==> src/rtl/mux_arb_n.sv <==
// ---------------------------------------------------------------------------
// mux_arb_n
//
// N-channel, WIDTH-bit registered multiplexer with per-channel valid/ready
// handshakes. One output register with back-pressure sits behind a grant
// stage that works in fixed-select or round-robin mode.
//
// Optional feature macro: MUX_RR_EN
//   defined   : round-robin pointer and search logic are built; mode_i
//               selects fixed (0) or round-robin (1) arbitration.
//   undefined : fixed-select only; mode_i is ignored. Ports are unchanged.
//
// Parameters
//   WIDTH   data width per channel
//   NUM_CH  number of input channels (>= 2)
//   SEL_W   width of a channel index
//
// Ports
//   clk      rising-edge clock
//   reset_n  asynchronous active-low reset
//   data_i   packed channel data, channel k at data_i[k*WIDTH +: WIDTH]
//   valid_i  per-channel valid
//   ready_o  per-channel ready, one-hot or zero
//   sel_i    channel select used in fixed mode
//   mode_i   0 = fixed select, 1 = round-robin
//   y_o      registered output data
//   valid_o  output valid
//   ready_i  downstream ready
//   ch_o     channel index of the word held in y_o
// ---------------------------------------------------------------------------
module mux_arb_n #(
  parameter int WIDTH  = 8,
  parameter int NUM_CH = 4,
  parameter int SEL_W  = $clog2(NUM_CH)
) (
  input  logic                    clk,
  input  logic                    reset_n,
  input  logic [NUM_CH*WIDTH-1:0] data_i,
  input  logic [NUM_CH-1:0]       valid_i,
  output logic [NUM_CH-1:0]       ready_o,
  input  logic [SEL_W-1:0]        sel_i,
  input  logic                    mode_i,
  output logic [WIDTH-1:0]        y_o,
  output logic                    valid_o,
  input  logic                    ready_i,
  output logic [SEL_W-1:0]        ch_o
);

  logic             load;
  logic             grant;
  logic [SEL_W-1:0] gnt_idx;
  logic             fix_grant;
  logic [WIDTH-1:0] data_sel;

  // The output register can accept a word when empty or being drained.
  assign load = ~valid_o | ready_i;

  // Fixed-mode grant: an out-of-range select matches no channel and so
  // never grants.
  always_comb begin
    fix_grant = 1'b0;
    for (int k = 0; k < NUM_CH; k++) begin
      if (sel_i == SEL_W'(k)) begin
        fix_grant = valid_i[k];
      end
    end
  end

`ifdef MUX_RR_EN
  logic [SEL_W-1:0] ptr;
  logic             rr_grant;
  logic [SEL_W-1:0] rr_idx;
  logic [SEL_W:0]   cand;

  // Round-robin search: first valid channel at or after ptr, wrapping.
  // cand is one bit wider so ptr+i cannot overflow before the wrap.
  always_comb begin
    rr_grant = 1'b0;
    rr_idx   = '0;
    cand     = '0;
    for (int i = 0; i < NUM_CH; i++) begin
      cand = {1'b0, ptr} + (SEL_W+1)'(i);
      if (cand >= (SEL_W+1)'(NUM_CH)) begin
        cand = cand - (SEL_W+1)'(NUM_CH);
      end
      if (!rr_grant && valid_i[cand[SEL_W-1:0]]) begin
        rr_grant = 1'b1;
        rr_idx   = cand[SEL_W-1:0];
      end
    end
  end

  assign grant   = mode_i ? rr_grant : fix_grant;
  assign gnt_idx = mode_i ? rr_idx   : sel_i;

  // The pointer advances past the granted channel on every transfer,
  // in either mode, so switching to round-robin continues fairly.
  always_ff @(posedge clk or negedge reset_n) begin
    if (!reset_n) begin
      ptr <= '0;
    end else if (load && grant) begin
      ptr <= (gnt_idx == SEL_W'(NUM_CH-1)) ? '0 : gnt_idx + SEL_W'(1);
    end
  end
`else
  logic unused_mode;

  assign unused_mode = mode_i;
  assign grant       = fix_grant;
  assign gnt_idx     = sel_i;
`endif

  // Data select for the granted channel.
  always_comb begin
    data_sel = '0;
    for (int k = 0; k < NUM_CH; k++) begin
      if (gnt_idx == SEL_W'(k)) begin
        data_sel = data_i[k*WIDTH +: WIDTH];
      end
    end
  end

  // Ready goes only to the granted channel and never depends on data_i.
  assign ready_o = (load && grant) ? (NUM_CH'(1) << gnt_idx) : '0;

  // Output stage: capture on a transfer, go empty when free with no grant,
  // otherwise hold. Drain and load share one edge, so there is no bubble.
  always_ff @(posedge clk or negedge reset_n) begin
    if (!reset_n) begin
      y_o     <= '0;
      ch_o    <= '0;
      valid_o <= 1'b0;
    end else if (load) begin
      if (grant) begin
        y_o     <= data_sel;
        ch_o    <= gnt_idx;
        valid_o <= 1'b1;
      end else begin
        valid_o <= 1'b0;
      end
    end
  end

endmodule

==> config.mk <==
export PLATFORM = asap7
export DESIGN_NAME = mux_arb_n
export DESIGN_NICKNAME = d
export VERILOG_FILES = /design/src/rtl/mux_arb_n.sv
export SDC_FILE = /design/constraint.sdc
export NUM_CORES = 1
export LEC_CHECK = 0
export ABC_AREA = 1
export BUFFER_PORTS_ARGS = -buffer_cell BUFx4_ASAP7_75t_R
export CAP_MARGIN = 20
export CELL_PAD_IN_SITES_DETAIL_PLACEMENT = 1
export CELL_PAD_IN_SITES_GLOBAL_PLACEMENT = 2
export CORE_MARGIN = 1.2
export CORE_UTILIZATION = 28
export CORNER = BC
export CTS_CLUSTER_SIZE = 10
export DETAILED_ROUTE_END_ITERATION = 16
export GPL_TIMING_DRIVEN = 0
export PLACE_DENSITY = 0.92
export SLEW_MARGIN = 10
export SYNTH_ARGS = -nofsm -noshare
export SYNTH_HDL_FRONTEND = slang
export SYNTH_SLANG_ARGS = --single-unit
==> constraint.sdc <==
# times in ps, capacitances in fF
create_clock -name clk -period 200 [get_ports clk]
set_input_delay 40 -clock clk [delete_from_list [all_inputs] [get_ports clk]]
set_output_delay 40 -clock clk [all_outputs]
set_load 2 [all_outputs]
======== Word-level counts from Yosys, hierarchy flattened ========
Index checks and enable logic that the tools add are counted.
storage, ports and cells
  ROM bits ................................ 0
  bits in latches ......................... 0
  bits in writable memories ............... 0
  flip-flop bits (word level) ............. 11
  memories kept ........................... 0
  word-level logic and storage cells ...... 22
cells by class
  reductions and logical operators ........ 3
  magnitude comparators ................... 0
  multipliers ............................. 0
  div/mod/pow operators ................... 0
  bitwise gates (word level) .............. 2
  shifts and indexed selects .............. 1
  equal/unequal tests ..................... 3
  $add $sub $neg .......................... 0
  mux-type cells .......................... 10
operators by type and width
  kind                                              count
  two-way mux 8 bit                                 4
  two-way mux 1 bit                                 5
  == test 2 bit (second input constant)             2
  two-way mux 4 bit                                 1
  left shift 1 x 2 -> 4 bit (first input constant)  1
  == test 2 x 1 -> 1 bit (second input constant)    1
  zero test 2 bit                                   1
  AND reduction 2 bit                               1
  logical AND 1 bit                                 1
  inverter 1 bit                                    1
  OR 1 bit                                          1

======== Depth between registers and ports, before layout ========
Gate-level depths: netlist (run 1).
  word-level depth ........................ 7
  mapped depth ............................ 9
  gate-level depth less buffers ........... 7

======== Worst setup path after synthesis (run 1) ========
Ideal clock, no wire load.
  kind .................................... in2out
  from .................................... input sel_i[1]
  to ...................................... output ready_o[0]
  data required time ...................... 160.0 ps
  stages on the path ...................... 8
  data arrival time ....................... 149.0 ps
  slack ................................... 11.0 ps
  path through ............................ BUFx6f > INVx2 > NAND2x1 > NOR2x1 > NOR2x1 > AOI21x1 > BUFx4f > AND2x2
between the ends
  word-level cells in the longest chain between the ends .. 7
  elaborated cells between the ends (all ways) .. 11
  classes of those cells .................. eq/ne: 3; shift: 1; mux: 5; reduce/logical: 2
ends and longest elaborated chain
  what                             RTL line  text
  start: declaration               41        input logic [SEL_W-1:0] sel_i,
  zero test 2 bit                  63        if (sel_i == SEL_W'(k)) begin
  two-way mux 1 bit (4 in series)  63
  logical AND 1 bit                124       assign ready_o = (load && grant) ? (NUM_CH'(1) << gnt_idx) : '0;
  two-way mux 4 bit *              124
  end: declaration                 40        output logic [NUM_CH-1:0] ready_o,
Every way passes the cells marked *; elsewhere a longest branch is shown, timed or not.

======== Worst setup path in the final report (run 1) ========
  from .................................... input sel_i[0]
  to ...................................... output ready_o[2]
The elaborated chain is that of the path after synthesis.

==> results of run 1 <==
-- state kept, by name, indices dropped and copies added (netlist names) --
| signal | flops |
|---|---|
| valid_o | 1 |
| ch_o | 2 |
| y_o | 8 |
-- layout by cell type, fill, tap and decap left out, types with 9 or more instances in the layout --
cell | synthesis | layout
AND2x2 | 10 | 10
BUFx3 | 0 | 9
NAND2x2 | 15 | 16
AOI21x1 | 23 | 23
AND3x1 | 9 | 9
NAND2x1 | 22 | 21
DFFASRHQNx1 | 11 | 11
TIEHIx1 | 1 | 11
BUFx4 | 0 | 51
INVx1 | 25 | 24
-- area by class of cell --
| class | instances | area (um^2) |
|---|---|---|
| Clock buffer | 4 | 0.292 |
| Tie cell | 11 | 0.481 |
| Multi-Input combinational cell | 94 | 10.2 |
| Buffer | 6 | 0.846 |
| Inverter | 26 | 1.17 |
| Fill cell | 413 | 30.0 |
| Timing Repair Buffer | 63 | 6.37 |
| Tap cell | 54 | 1.57 |
| Sequential cell | 11 | 4.17 |
-- worst max-delay path: stages --
cell and delay [ps]:
BUFx6f 11, BUFx12f 14, BUFx3 14, NAND3x1 9
NAND2x1 9, OAI21x1 13, BUFx6f 15, NOR2x1 6
BUFx4 20
-- path summary, 6_finish.rpt --
kind,cells after the start,slack (ps),from,endpoint
max,9,6,sel_i[0],ready_o[2]
min,1,8,reset_n,y_o[2]
max reg2reg,7,40,valid_o,y_o[2]
min reg2reg,3,51,y_o[0],y_o[0]
max in group asynchronous,1,179,reset_n,ch_o[0]
min in group clk,5,44,data_i[23],y_o[7]
-- per-stage QoR --
step / instances / setup slack [ps] / setup TNS (ps)
3_3_place_gp: 257 / -30.0 / -109
2_1_floorplan: 149 / 11.0 / 0
5_1_grt: 269 / 0.232 / 0
4_1_cts: 268 / 0.903 / 0
3_5_place_dp: 257 / -30.0 / -109
6_report: 269 / 6.11 / 0
-- cells by family (layout without fill, tap and decap cells) --
logic type             Yosys count  in the layout  share of synthesized area (%)
AND/OR/NAND/NOR                 68             68                           43.4
other                            1             11                          0.267
buffers and inverters           33             99                           12.2
AO/OA/AOI/OAI                   26             26                           18.7
flip-flops                      11             11                           25.5
-- layer usage --
| metal | wire [um] | up-vias |
|---|---|---|
| M4 | 20 | 43 |
| M2 | 136 | 660 |
| M3 | 189 | 67 |
| M1 | - | 562 |
| M5 | 47 | 0 |
| M7 | 0 | - |
| M6 | 0 | 0 |
-- repair_timing --
action / in CTS / in global routing
resized for setup: 7 / 1
setup buffers: 7 / 2
setup endpoints to repair: 4 / 4
pin swaps: 5 / 0
-- where the power goes --
part | leakage, nW | switching [mW] | internal, mW | total [mW]
registers | 1.27 | 0.00619 | 0.0985 | 0.105
logic | 13.6 | 0.116 | 0.115 | 0.231
clock network | 0.174 | 0.0264 | 0.0265 | 0.0529
==> metrics.md, run 1 <==
| Metric | Value |
|---|---|
| Yosys warnings | 1 |
| Area contributors post-synth | DFFASRHQNx1 25%, AOI21x1 16%, NAND2x2 13% |
| Worst skew pair latency | 29 ps |
| Seq/Total Area, Yosys | 25.5% |
| GR M2 Demand/Resource | 9.68% |
| Via density | 4.95 |
| CTS clk-pin slew, worst paths | 14 ps |
| Hold WS | 8.35 ps |
| Crit Path Class | in -> out |
| Cts bufs inserted | 3 |
| First drt pass iteration count | 2 |
| Most common cell in the netlist | INVx1 |
| Tot GR Track Use | 5.27% |
| Grt ovf | 0 |
| Die area | 101 um^2 |
| Vias in the first global route | 1403 |
| Core area | 55.1 um^2 |
| Routed length per instance | 1.46 um |
| Ports | 57 |
| Final setup viols | 0 |
| Unrepaired setup endpoints after global routing | no |
| Hold Fails Final Rpt | 0 |
| Top_reg_cell synth | DFFASRHQNx1 |
| DR iter-0 viols | 31 |
| Synth async-reset ratio | 100% |
| Top cells by count, synth | 25 x INVx1, 23 x AOI21x1, 22 x NAND2x1, 15 x NAND2x2, 11 x DFFASRHQNx1 |
| Number of library cell types mapped by synthesis | 18 |
| Crit share post-route | 96.9% |
| PortBufs | 54 |
| Share of cells above drive strength 1 | 47.4% |
| Final WL | 393 um |
| Pin count of the biggest net entering global routing | 12 |
| CTS Buffer Depth | 2 |
| Area Growth Syn to Fin | 53.4% |
| Cell Pwr Density | 15500 nW/um^2 |
| Die Height | 10.0 um |
| Least-Margin Pin Slew | 48.6 ps |
| TritonCTS clock tree | built |
| Worst min-delay path class | in -> async |
| Hold-fix buffers, CTS | 0 |
| Synth Instances | 139 |
| Tot Pwr | 0.388 mW |
| Vias | 1332 |
| Leak | 15.0 nW |
| Status | finished clean |
| #FFs+latches synth | 11 |
| Post-route ant nets | 0 |
| CP startpoint kind | input port |
| DPL Wire Length | 338 um |
| First-pass GRT wire length | 657 um |
| Root Buffer Master | BUFx2 |
| Max H-tree Level | 1 |
| Peak Freq | 5160 MHz |
| Dpl cell area | 23.9 um^2 |
| CTS sink count | 11 |
| CP endpoint kind | output pin |
| Max Slew Vio Count | 0 |
| Tmin final | 194 ps |
| Final Instance Area | 25.1 um^2 |
| Max-slew headroom | 84.8% |
| Nets | 258 |
| Final GP Congestion | 0.514 |
| VDD IR max | 1.86 mV |
| Initial core utilization | 29.7% |
| Setup Skew | 1.25 ps |
| WP data required | 160 ps |
| Synth top area share | 25.5% |
| FP Rows | 27 |
| Ant. Diodes | 0 |
| # DRC | 0 |
| Dominant cell type by area after synthesis | DFFASRHQNx1 |
| M3 GRT Util | 10.7% |
| Post-Syn Area | 16.4 um^2 |
| Data arrival time of the worst path | 154 ps |
| Die Span X | 10.0 um |
| Final Util | 45.6% |
| Most Used Layer, Global Route | M3 |
| Worst-path fanout max | 8 |
| Mean Syn Cell Area | 0.118 um^2 |
| Max Cap Violations | 0 |
| M4 global-route usage | 1.26% |
Power figures use the tool's default switching activity.
==> inputs of run 2 (changes only) <==
--- a/config.mk
+++ b/config.mk
@@ -18,4 +18,5 @@
 export GPL_TIMING_DRIVEN = 0
 export PLACE_DENSITY = 0.92
+export RECOVER_POWER = 100
 export SLEW_MARGIN = 10
 export SYNTH_ARGS = -nofsm -noshare
==> constraint.sdc (replaced) <==
# times in ps, capacitances in fF
create_clock -name clk -period 200 [get_ports clk]
set_input_delay 40 -clock clk [delete_from_list [all_inputs] [get_ports clk]]
set_output_delay 40 -clock clk [all_outputs]
set_load 0.5 [all_outputs]
==> run 2 against run 1 <==
Count of clock-buffer cells in the layout unchanged; die area unchanged; critical endpoint unchanged; critical path type unchanged; largest power group unchanged; combinational power down 8%; critical path depth did not move; routed wire length rose by 0.76%.
==> metrics.md, run 2 (synthesized netlist as in run 1, its figures left out) <==
| Metric | Value |
|---|---|
| Largest reg by FF count | y_o (unchanged) |
| CP startpoint kind | input port (unchanged) |
| Area Growth Syn to Fin | 51.5% (was 53.4%) |
| DRT M2 WL | 137 um (was 136 um) |
| First-pass GRT wire length | 656 um (was 657 um) |
| Worst-path fanout max | 8 (unchanged) |
| Ant. Diodes | 0 (unchanged) |
| M4 global-route usage | 1.26% (unchanged) |
| Largest regs | y_o (8), ch_o (2), valid_o (1) (unchanged) |
| Unrepaired setup endpoints after global routing | no (unchanged) |
| Reg2reg setup slack | 27 ps (was 40 ps) |
| Max-slew headroom | 82.9% (was 84.8%) |
| Fillers | 413 (unchanged) |
| Worst reg2reg path depth | 7 (unchanged) |
| Hold Fails Final Rpt | 0 (unchanged) |
| Tot GR Track Use | 5.26% (was 5.27%) |
| Ports | 57 (unchanged) |
| Final WL | 396 um (was 393 um) |
| Crit share post-route | 97.0% (was 96.9%) |
| DR iter-0 viols | 30 (was 31) |
| CTS sink count | 11 (unchanged) |
| Total length of routed M4 wires | 19 um (was 20 um) |
| Hold-fix buffers, CTS | 0 (unchanged) |
| Final GP Congestion | 0.514 (unchanged) |
| Status | finished clean (unchanged) |
| WP data required | 160 ps (about the same) |
| TritonCTS clock tree | built (unchanged) |
| Die Span X | 10.0 um (unchanged) |
| Cell Pwr Density | 14900 nW/um^2 (was 15500 nW/um^2) |
| Comb pwr share | 57.4% (was 59.4%) |
| M3 GRT Util | 10.7% (about the same) |
| Max H-tree Level | 1 (unchanged) |
| CP endpoint kind | output pin (unchanged) |
| Grt ovf | 0 (unchanged) |
| Vias | 1337 (was 1332) |
| R2r endpoint | y_o[4] (was y_o[2]) |
| Peak Freq | 5150 MHz (was 5160 MHz) |
| Max Cap Violations | 0 (unchanged) |
| Clock share of power | 14.3% (was 13.6%) |
| Via density | 4.99 (was 4.95) |
| Die Height | 10.0 um (unchanged) |
| Commonest cells after routing, fill and taps aside | 52 x BUFx4, 24 x INVx1, 23 x NAND2x1, 23 x AOI21x1, 14 x NAND2x2 (was 51 x BUFx4, 24 x INVx1, 23 x AOI21x1, 21 x NAND2x1, 16 x NAND2x2) |
| Tmin final | 194 ps (about the same) |
| Worst skew pair latency | 29 ps (about the same) |
| CTS clk-pin slew, worst paths | 14 ps (about the same) |
| FP Rows | 27 (unchanged) |
| VDD IR max | 1.79 mV (was 1.86 mV) |
| Worst min-delay path class | in -> async (unchanged) |
| Register share of total power | 28.3% (was 27.0%) |
| RR Startpoint | valid_o (unchanged) |
| GR M2 Demand/Resource | 9.64% (was 9.68%) |
| Tot Pwr | 0.370 mW (was 0.388 mW) |
| Internal cell power | 0.236 mW (was 0.240 mW) |
| Cts bufs inserted | 3 (unchanged) |
| Routed length per instance | 1.48 um (was 1.46 um) |
| Nets | 257 (was 258) |
| Final Util | 45.0% (was 45.6%) |
| Crit Path Class | in -> out (unchanged) |
| Root Buffer Master | BUFx2 (unchanged) |
| Leak | 14.6 nW (was 15.0 nW) |
| Net switching power of the design | 0.134 mW (was 0.148 mW) |
| Largest register FFs | 8 (unchanged) |
| Core area | 55.1 um^2 (unchanged) |
| DPL Wire Length | 338 um (unchanged) |
| Pin count of the biggest net entering global routing | 12 (unchanged) |
| Setup Skew | 1.33 ps (was 1.25 ps) |
| M3 wire length | 193 um (was 189 um) |
| # DRC | 0 (unchanged) |
| Die area | 101 um^2 (unchanged) |
| Data arrival time of the worst path | 154 ps (about the same) |
| Least-Margin Pin Slew | 54.7 ps (was 48.6 ps) |
| First drt pass iteration count | 2 (unchanged) |
| Sw frac | 36.2% (was 38.2%) |
| Max Slew Vio Count | 0 (unchanged) |
| Hold WS | 9.49 ps (was 8.35 ps) |
| Multi-input logic area | 10.1 um^2 (was 10.2 um^2) |
| Commonest non-fill, non-tap cell in the layout | BUFx4 (unchanged) |
| Initial core utilization | 29.7% (unchanged) |
| Most Used Layer, Global Route | M3 (unchanged) |
| PortBufs | 54 (unchanged) |
| Vias in the first global route | 1402 (was 1403) |
| Final setup viols | 0 (unchanged) |
| CTS Buffer Depth | 2 (unchanged) |
| Reg area | 4.17 um^2 (unchanged) |
| Share of cells above drive strength 1 | 46.3% (was 47.4%) |
| Post-route ant nets | 0 (unchanged) |
## run 2: cell types whose count changed in the layout (fill, tap and decap cells not counted), sizes merged
| cell | previous run | this run |
|---|---|---|
| BUF | 73 | 72 |
## run 2: routing by layer
metal	vias to the layer above	share of wire, %
M1	560	-
M2	663	35
M3	71	49
M4	43	4.8
M5	0	11
M6	0	0
M7	-	0
## run 2: final cells by class
cell class | count | share of cell area (%)
flip-flops and latches | 11 | 16.8
plain buffers | 6 | 3.41
multi-input cells | 94 | 40.7
clock buffers | 4 | 1.18
well taps | 54 | 6.35
inverters | 26 | 4.70
tie cells | 11 | 1.94
repair buffers | 62 | 24.9
## run 2: what timing repair did
item	in CTS	in global routing
pin swaps	4	1
endpoints found under the setup margin	4	4
setup buffers	7	1
resized for setup	5	1
## run 2: worst max path at each step
stage                 end  slack (ps)     start  cells past startpoint
6_report       ready_o[2]           6  sel_i[0]                      9
2_1_floorplan  ready_o[0]          13  sel_i[1]                      8
3_3_place_gp   ready_o[0]         -29  sel_i[0]                      9
5_1_grt        ready_o[1]         0.3   valid_o                      6
3_5_place_dp   ready_o[0]         -29  sel_i[0]                      9
4_1_cts        ready_o[2]         0.6   valid_o                      6
## run 2: per-stage QoR
step           cells  setup slack, ps  setup TNS [ps]  instance area [um^2]
4_1_cts          268            0.563               0                  25.0
6_report         268             5.96               0                  24.8
5_1_grt          268            0.350               0                  24.8
3_3_place_gp     257            -28.5            -103                  23.9
2_1_floorplan    149             13.3               0                  16.8
3_5_place_dp     257            -28.6            -104                  23.9
## run 2: power by group through the flow
| stage | logic, mW | registers, mW | clock network [mW] |
|---|---|---|---|
| 2_1_floorplan | 0.129 | 0.106 | 0 |
| 3_3_place_gp | 0.208 | 0.106 | 0 |
| 3_5_place_dp | 0.210 | 0.107 | 0 |
| 4_1_cts | 0.221 | 0.105 | 0.0540 |
| 5_1_grt | 0.224 | 0.105 | 0.0578 |
| 6_report | 0.212 | 0.105 | 0.0530 |
## run 2: worst max-delay path, cell delays in order
cell	delay [ps]
BUFx6f	11
BUFx12f	14
BUFx2	15
NAND3x1	10
NAND2x1	9
OAI21x1	13
BUFx6f	15
NOR2x1	6
BUFx4	19
==> inputs of run 3 (changes only) <==
- CTS_BUF_LIST: not set -> BUFx16f_ASAP7_75t_R
- RECOVER_POWER: 100 -> 50
==> run 3 against run 2 <==
Sequential share of layout area down 0.51 points; clock power rose to 3.3 times the previous value; die area unchanged; fmax up 0.15%; register-to-register slack better by 9 ps; core utilization up 1.4 points; setup slack better by 0.28 ps; non-clock buffer count down 1; combinational power about the same; final cell count down 0.37%; flip-flop and latch count unchanged.
==> metrics.md, run 3 (synthesized netlist as in run 1, its figures left out) <==
| Metric | Value |
|---|---|
| Core area | 55.1 um^2 (unchanged) |
| CP startpoint kind | register (was input port) |
| Final setup viols | 0 (unchanged) |
| Vias | 1336 (was 1337) |
| R2r endpoint | y_o[2] (was y_o[4]) |
| # DRC | 0 (unchanged) |
| Share of cells above drive strength 1 | 46.0% (was 46.3%) |
| Hold Fails Final Rpt | 0 (unchanged) |
| CTS Buffer Depth | 2 (unchanged) |
| Fillers | 411 (was 413) |
| Pin count of the biggest net entering global routing | 12 (unchanged) |
| First-pass GRT wire length | 658 um (was 656 um) |
| Nets | 256 (was 257) |
| Die area | 101 um^2 (unchanged) |
| Worst reg2reg path depth | 7 (unchanged) |
| Final GP Congestion | 0.514 (unchanged) |
| Max Cap Violations | 0 (unchanged) |
| Largest regs | y_o (8), ch_o (2), valid_o (1) (unchanged) |
| Routed length per instance | 1.48 um (about the same) |
| Grt ovf | 0 (unchanged) |
| Die Height | 10.0 um (unchanged) |
| Die Span X | 10.0 um (unchanged) |
| Commonest non-fill, non-tap cell in the layout | BUFx4 (unchanged) |
| Area Growth Syn to Fin | 56.2% (was 51.5%) |
| DPL Wire Length | 338 um (unchanged) |
| PortBufs | 54 (unchanged) |
| Tot Pwr | 0.496 mW (was 0.370 mW) |
| FP Rows | 27 (unchanged) |
| Data arrival time of the worst path | 154 ps (about the same) |
| Worst min-delay path class | in -> async (unchanged) |
| Worst skew pair latency | 27 ps (was 29 ps) |
| Status | finished clean (unchanged) |
| Root Buffer Master | BUFx16f (was BUFx2) |
| Ant. Diodes | 0 (unchanged) |
| Max H-tree Level | 1 (unchanged) |
| Initial core utilization | 29.7% (unchanged) |
| Final Instance Area | 25.6 um^2 (was 24.8 um^2) |
| Crit Path Class | reg -> out (was in -> out) |
| Reg2reg setup slack | 36 ps (was 27 ps) |
| Peak Freq | 5160 MHz (was 5150 MHz) |
| Max Slew Vio Count | 0 (unchanged) |
| CTS sink count | 11 (unchanged) |
| First drt pass iteration count | 2 (unchanged) |
| Unrepaired setup endpoints after global routing | no (unchanged) |
| CP endpoint kind | output pin (unchanged) |
| Largest register FFs | 8 (unchanged) |
| Cell Pwr Density | 19400 nW/um^2 (was 14900 nW/um^2) |
| Leak | 15.5 nW (was 14.6 nW) |
| Setup Skew | 0.888 ps (was 1.33 ps) |
| Worst-path fanout max | 3 (was 8) |
| Crit share post-route | 96.9% (was 97.0%) |
| Post-route ant nets | 0 (unchanged) |
| Vias in the first global route | 1419 (was 1402) |
| Commonest cells after routing, fill and taps aside | 52 x BUFx4, 26 x INVx1, 23 x AOI21x1, 21 x NAND2x1, 16 x NAND2x2 (was 52 x BUFx4, 24 x INVx1, 23 x NAND2x1, 23 x AOI21x1, 14 x NAND2x2) |
| VDD IR max | 3.44 mV (was 1.79 mV) |
| TritonCTS clock tree | built (unchanged) |
| Max-slew headroom | 84.8% (was 82.9%) |
| Least-Margin Pin Slew | 48.6 ps (was 54.7 ps) |
| Final WL | 394 um (was 396 um) |
| Final Util | 46.4% (was 45.0%) |
| RR Startpoint | valid_o (unchanged) |
| Via density | 5.00 (was 4.99) |
| Tmin final | 194 ps (about the same) |
| Largest reg by FF count | y_o (unchanged) |
| Cts bufs inserted | 3 (unchanged) |
| DR iter-0 viols | 29 (was 30) |
| CTS clk-pin slew, worst paths | 6 ps (was 14 ps) |
| Ports | 57 (unchanged) |
| Dpl cell area | 23.9 um^2 (unchanged) |
| WP data required | 160 ps (about the same) |
| Tot GR Track Use | 5.15% (was 5.26%) |
## run 3: final cells by class
cell class | count | area (um^2) | area share, %
inverter | 26 | 1.15 | 4.50
tap | 54 | 1.57 | 6.16
buffer | 6 | 0.846 | 3.31
multi-input combinational | 94 | 10.2 | 40.0
clock inverter | 1 | 0.0437 | 0.171
timing repair buffer | 61 | 6.12 | 23.9
clock buffer | 3 | 0.962 | 3.76
sequential | 11 | 4.17 | 16.3
tie | 11 | 0.481 | 1.88
## run 3: worst max path at each step
stage,from,slack (ps),cells after the start,endpoint
final,valid_o,6,6,ready_o[2]
after global routing,valid_o,2,6,ready_o[1]
after CTS,sel_i[0],1,8,ready_o[3]
after detailed placement,sel_i[0],-29,9,ready_o[0]
after global placement,sel_i[0],-29,9,ready_o[0]
after floorplan,sel_i[1],13,8,ready_o[0]
## run 3: timing repair
action / in CTS / in global routing
endpoints found under the setup margin: 4 / 2
hold buffers: 0 / 0
pin swaps: 4 / 1
setup buffers: 7 / 0
resized for setup: 5 / 0
## run 3: routing by layer
metal  GRT usage [%]  vias to the layer above  wire length (um)
M7                 0                        -                 0
M6                 0                        0                 0
M5              3.37                        0                43
M4              1.06                       45                20
M3              10.8                       73               193
M2              9.79                      660               136
M1                 -                      558                 -
## run 3: critical path: stages, from the launching register on
cell	delay, ps
DFFASRHQNx1	43
NOR2x1	16
INVx1	15
OAI21x1	13
BUFx6f	16
NOR2x1	6
BUFx4	17
## run 3: report_power, final
part | leakage, nW | internal, mW | switching, mW | total, mW
Sequential | 1.27 | 0.0994 | 0.00624 | 0.106
Clock | 0.995 | 0.137 | 0.0383 | 0.176
Combinational | 13.3 | 0.112 | 0.103 | 0.215
## run 3: stage by stage
step,hold slack (ps),instances,TNS (ps),worst slack (ps)
6_report,14.5,267,0,6.24
4_1_cts,15.5,268,0,1.33
2_1_floorplan,23.1,149,0,13.3
3_3_place_gp,49.3,257,-103,-28.5
3_5_place_dp,49.3,257,-104,-28.6
5_1_grt,15.1,267,0,1.68
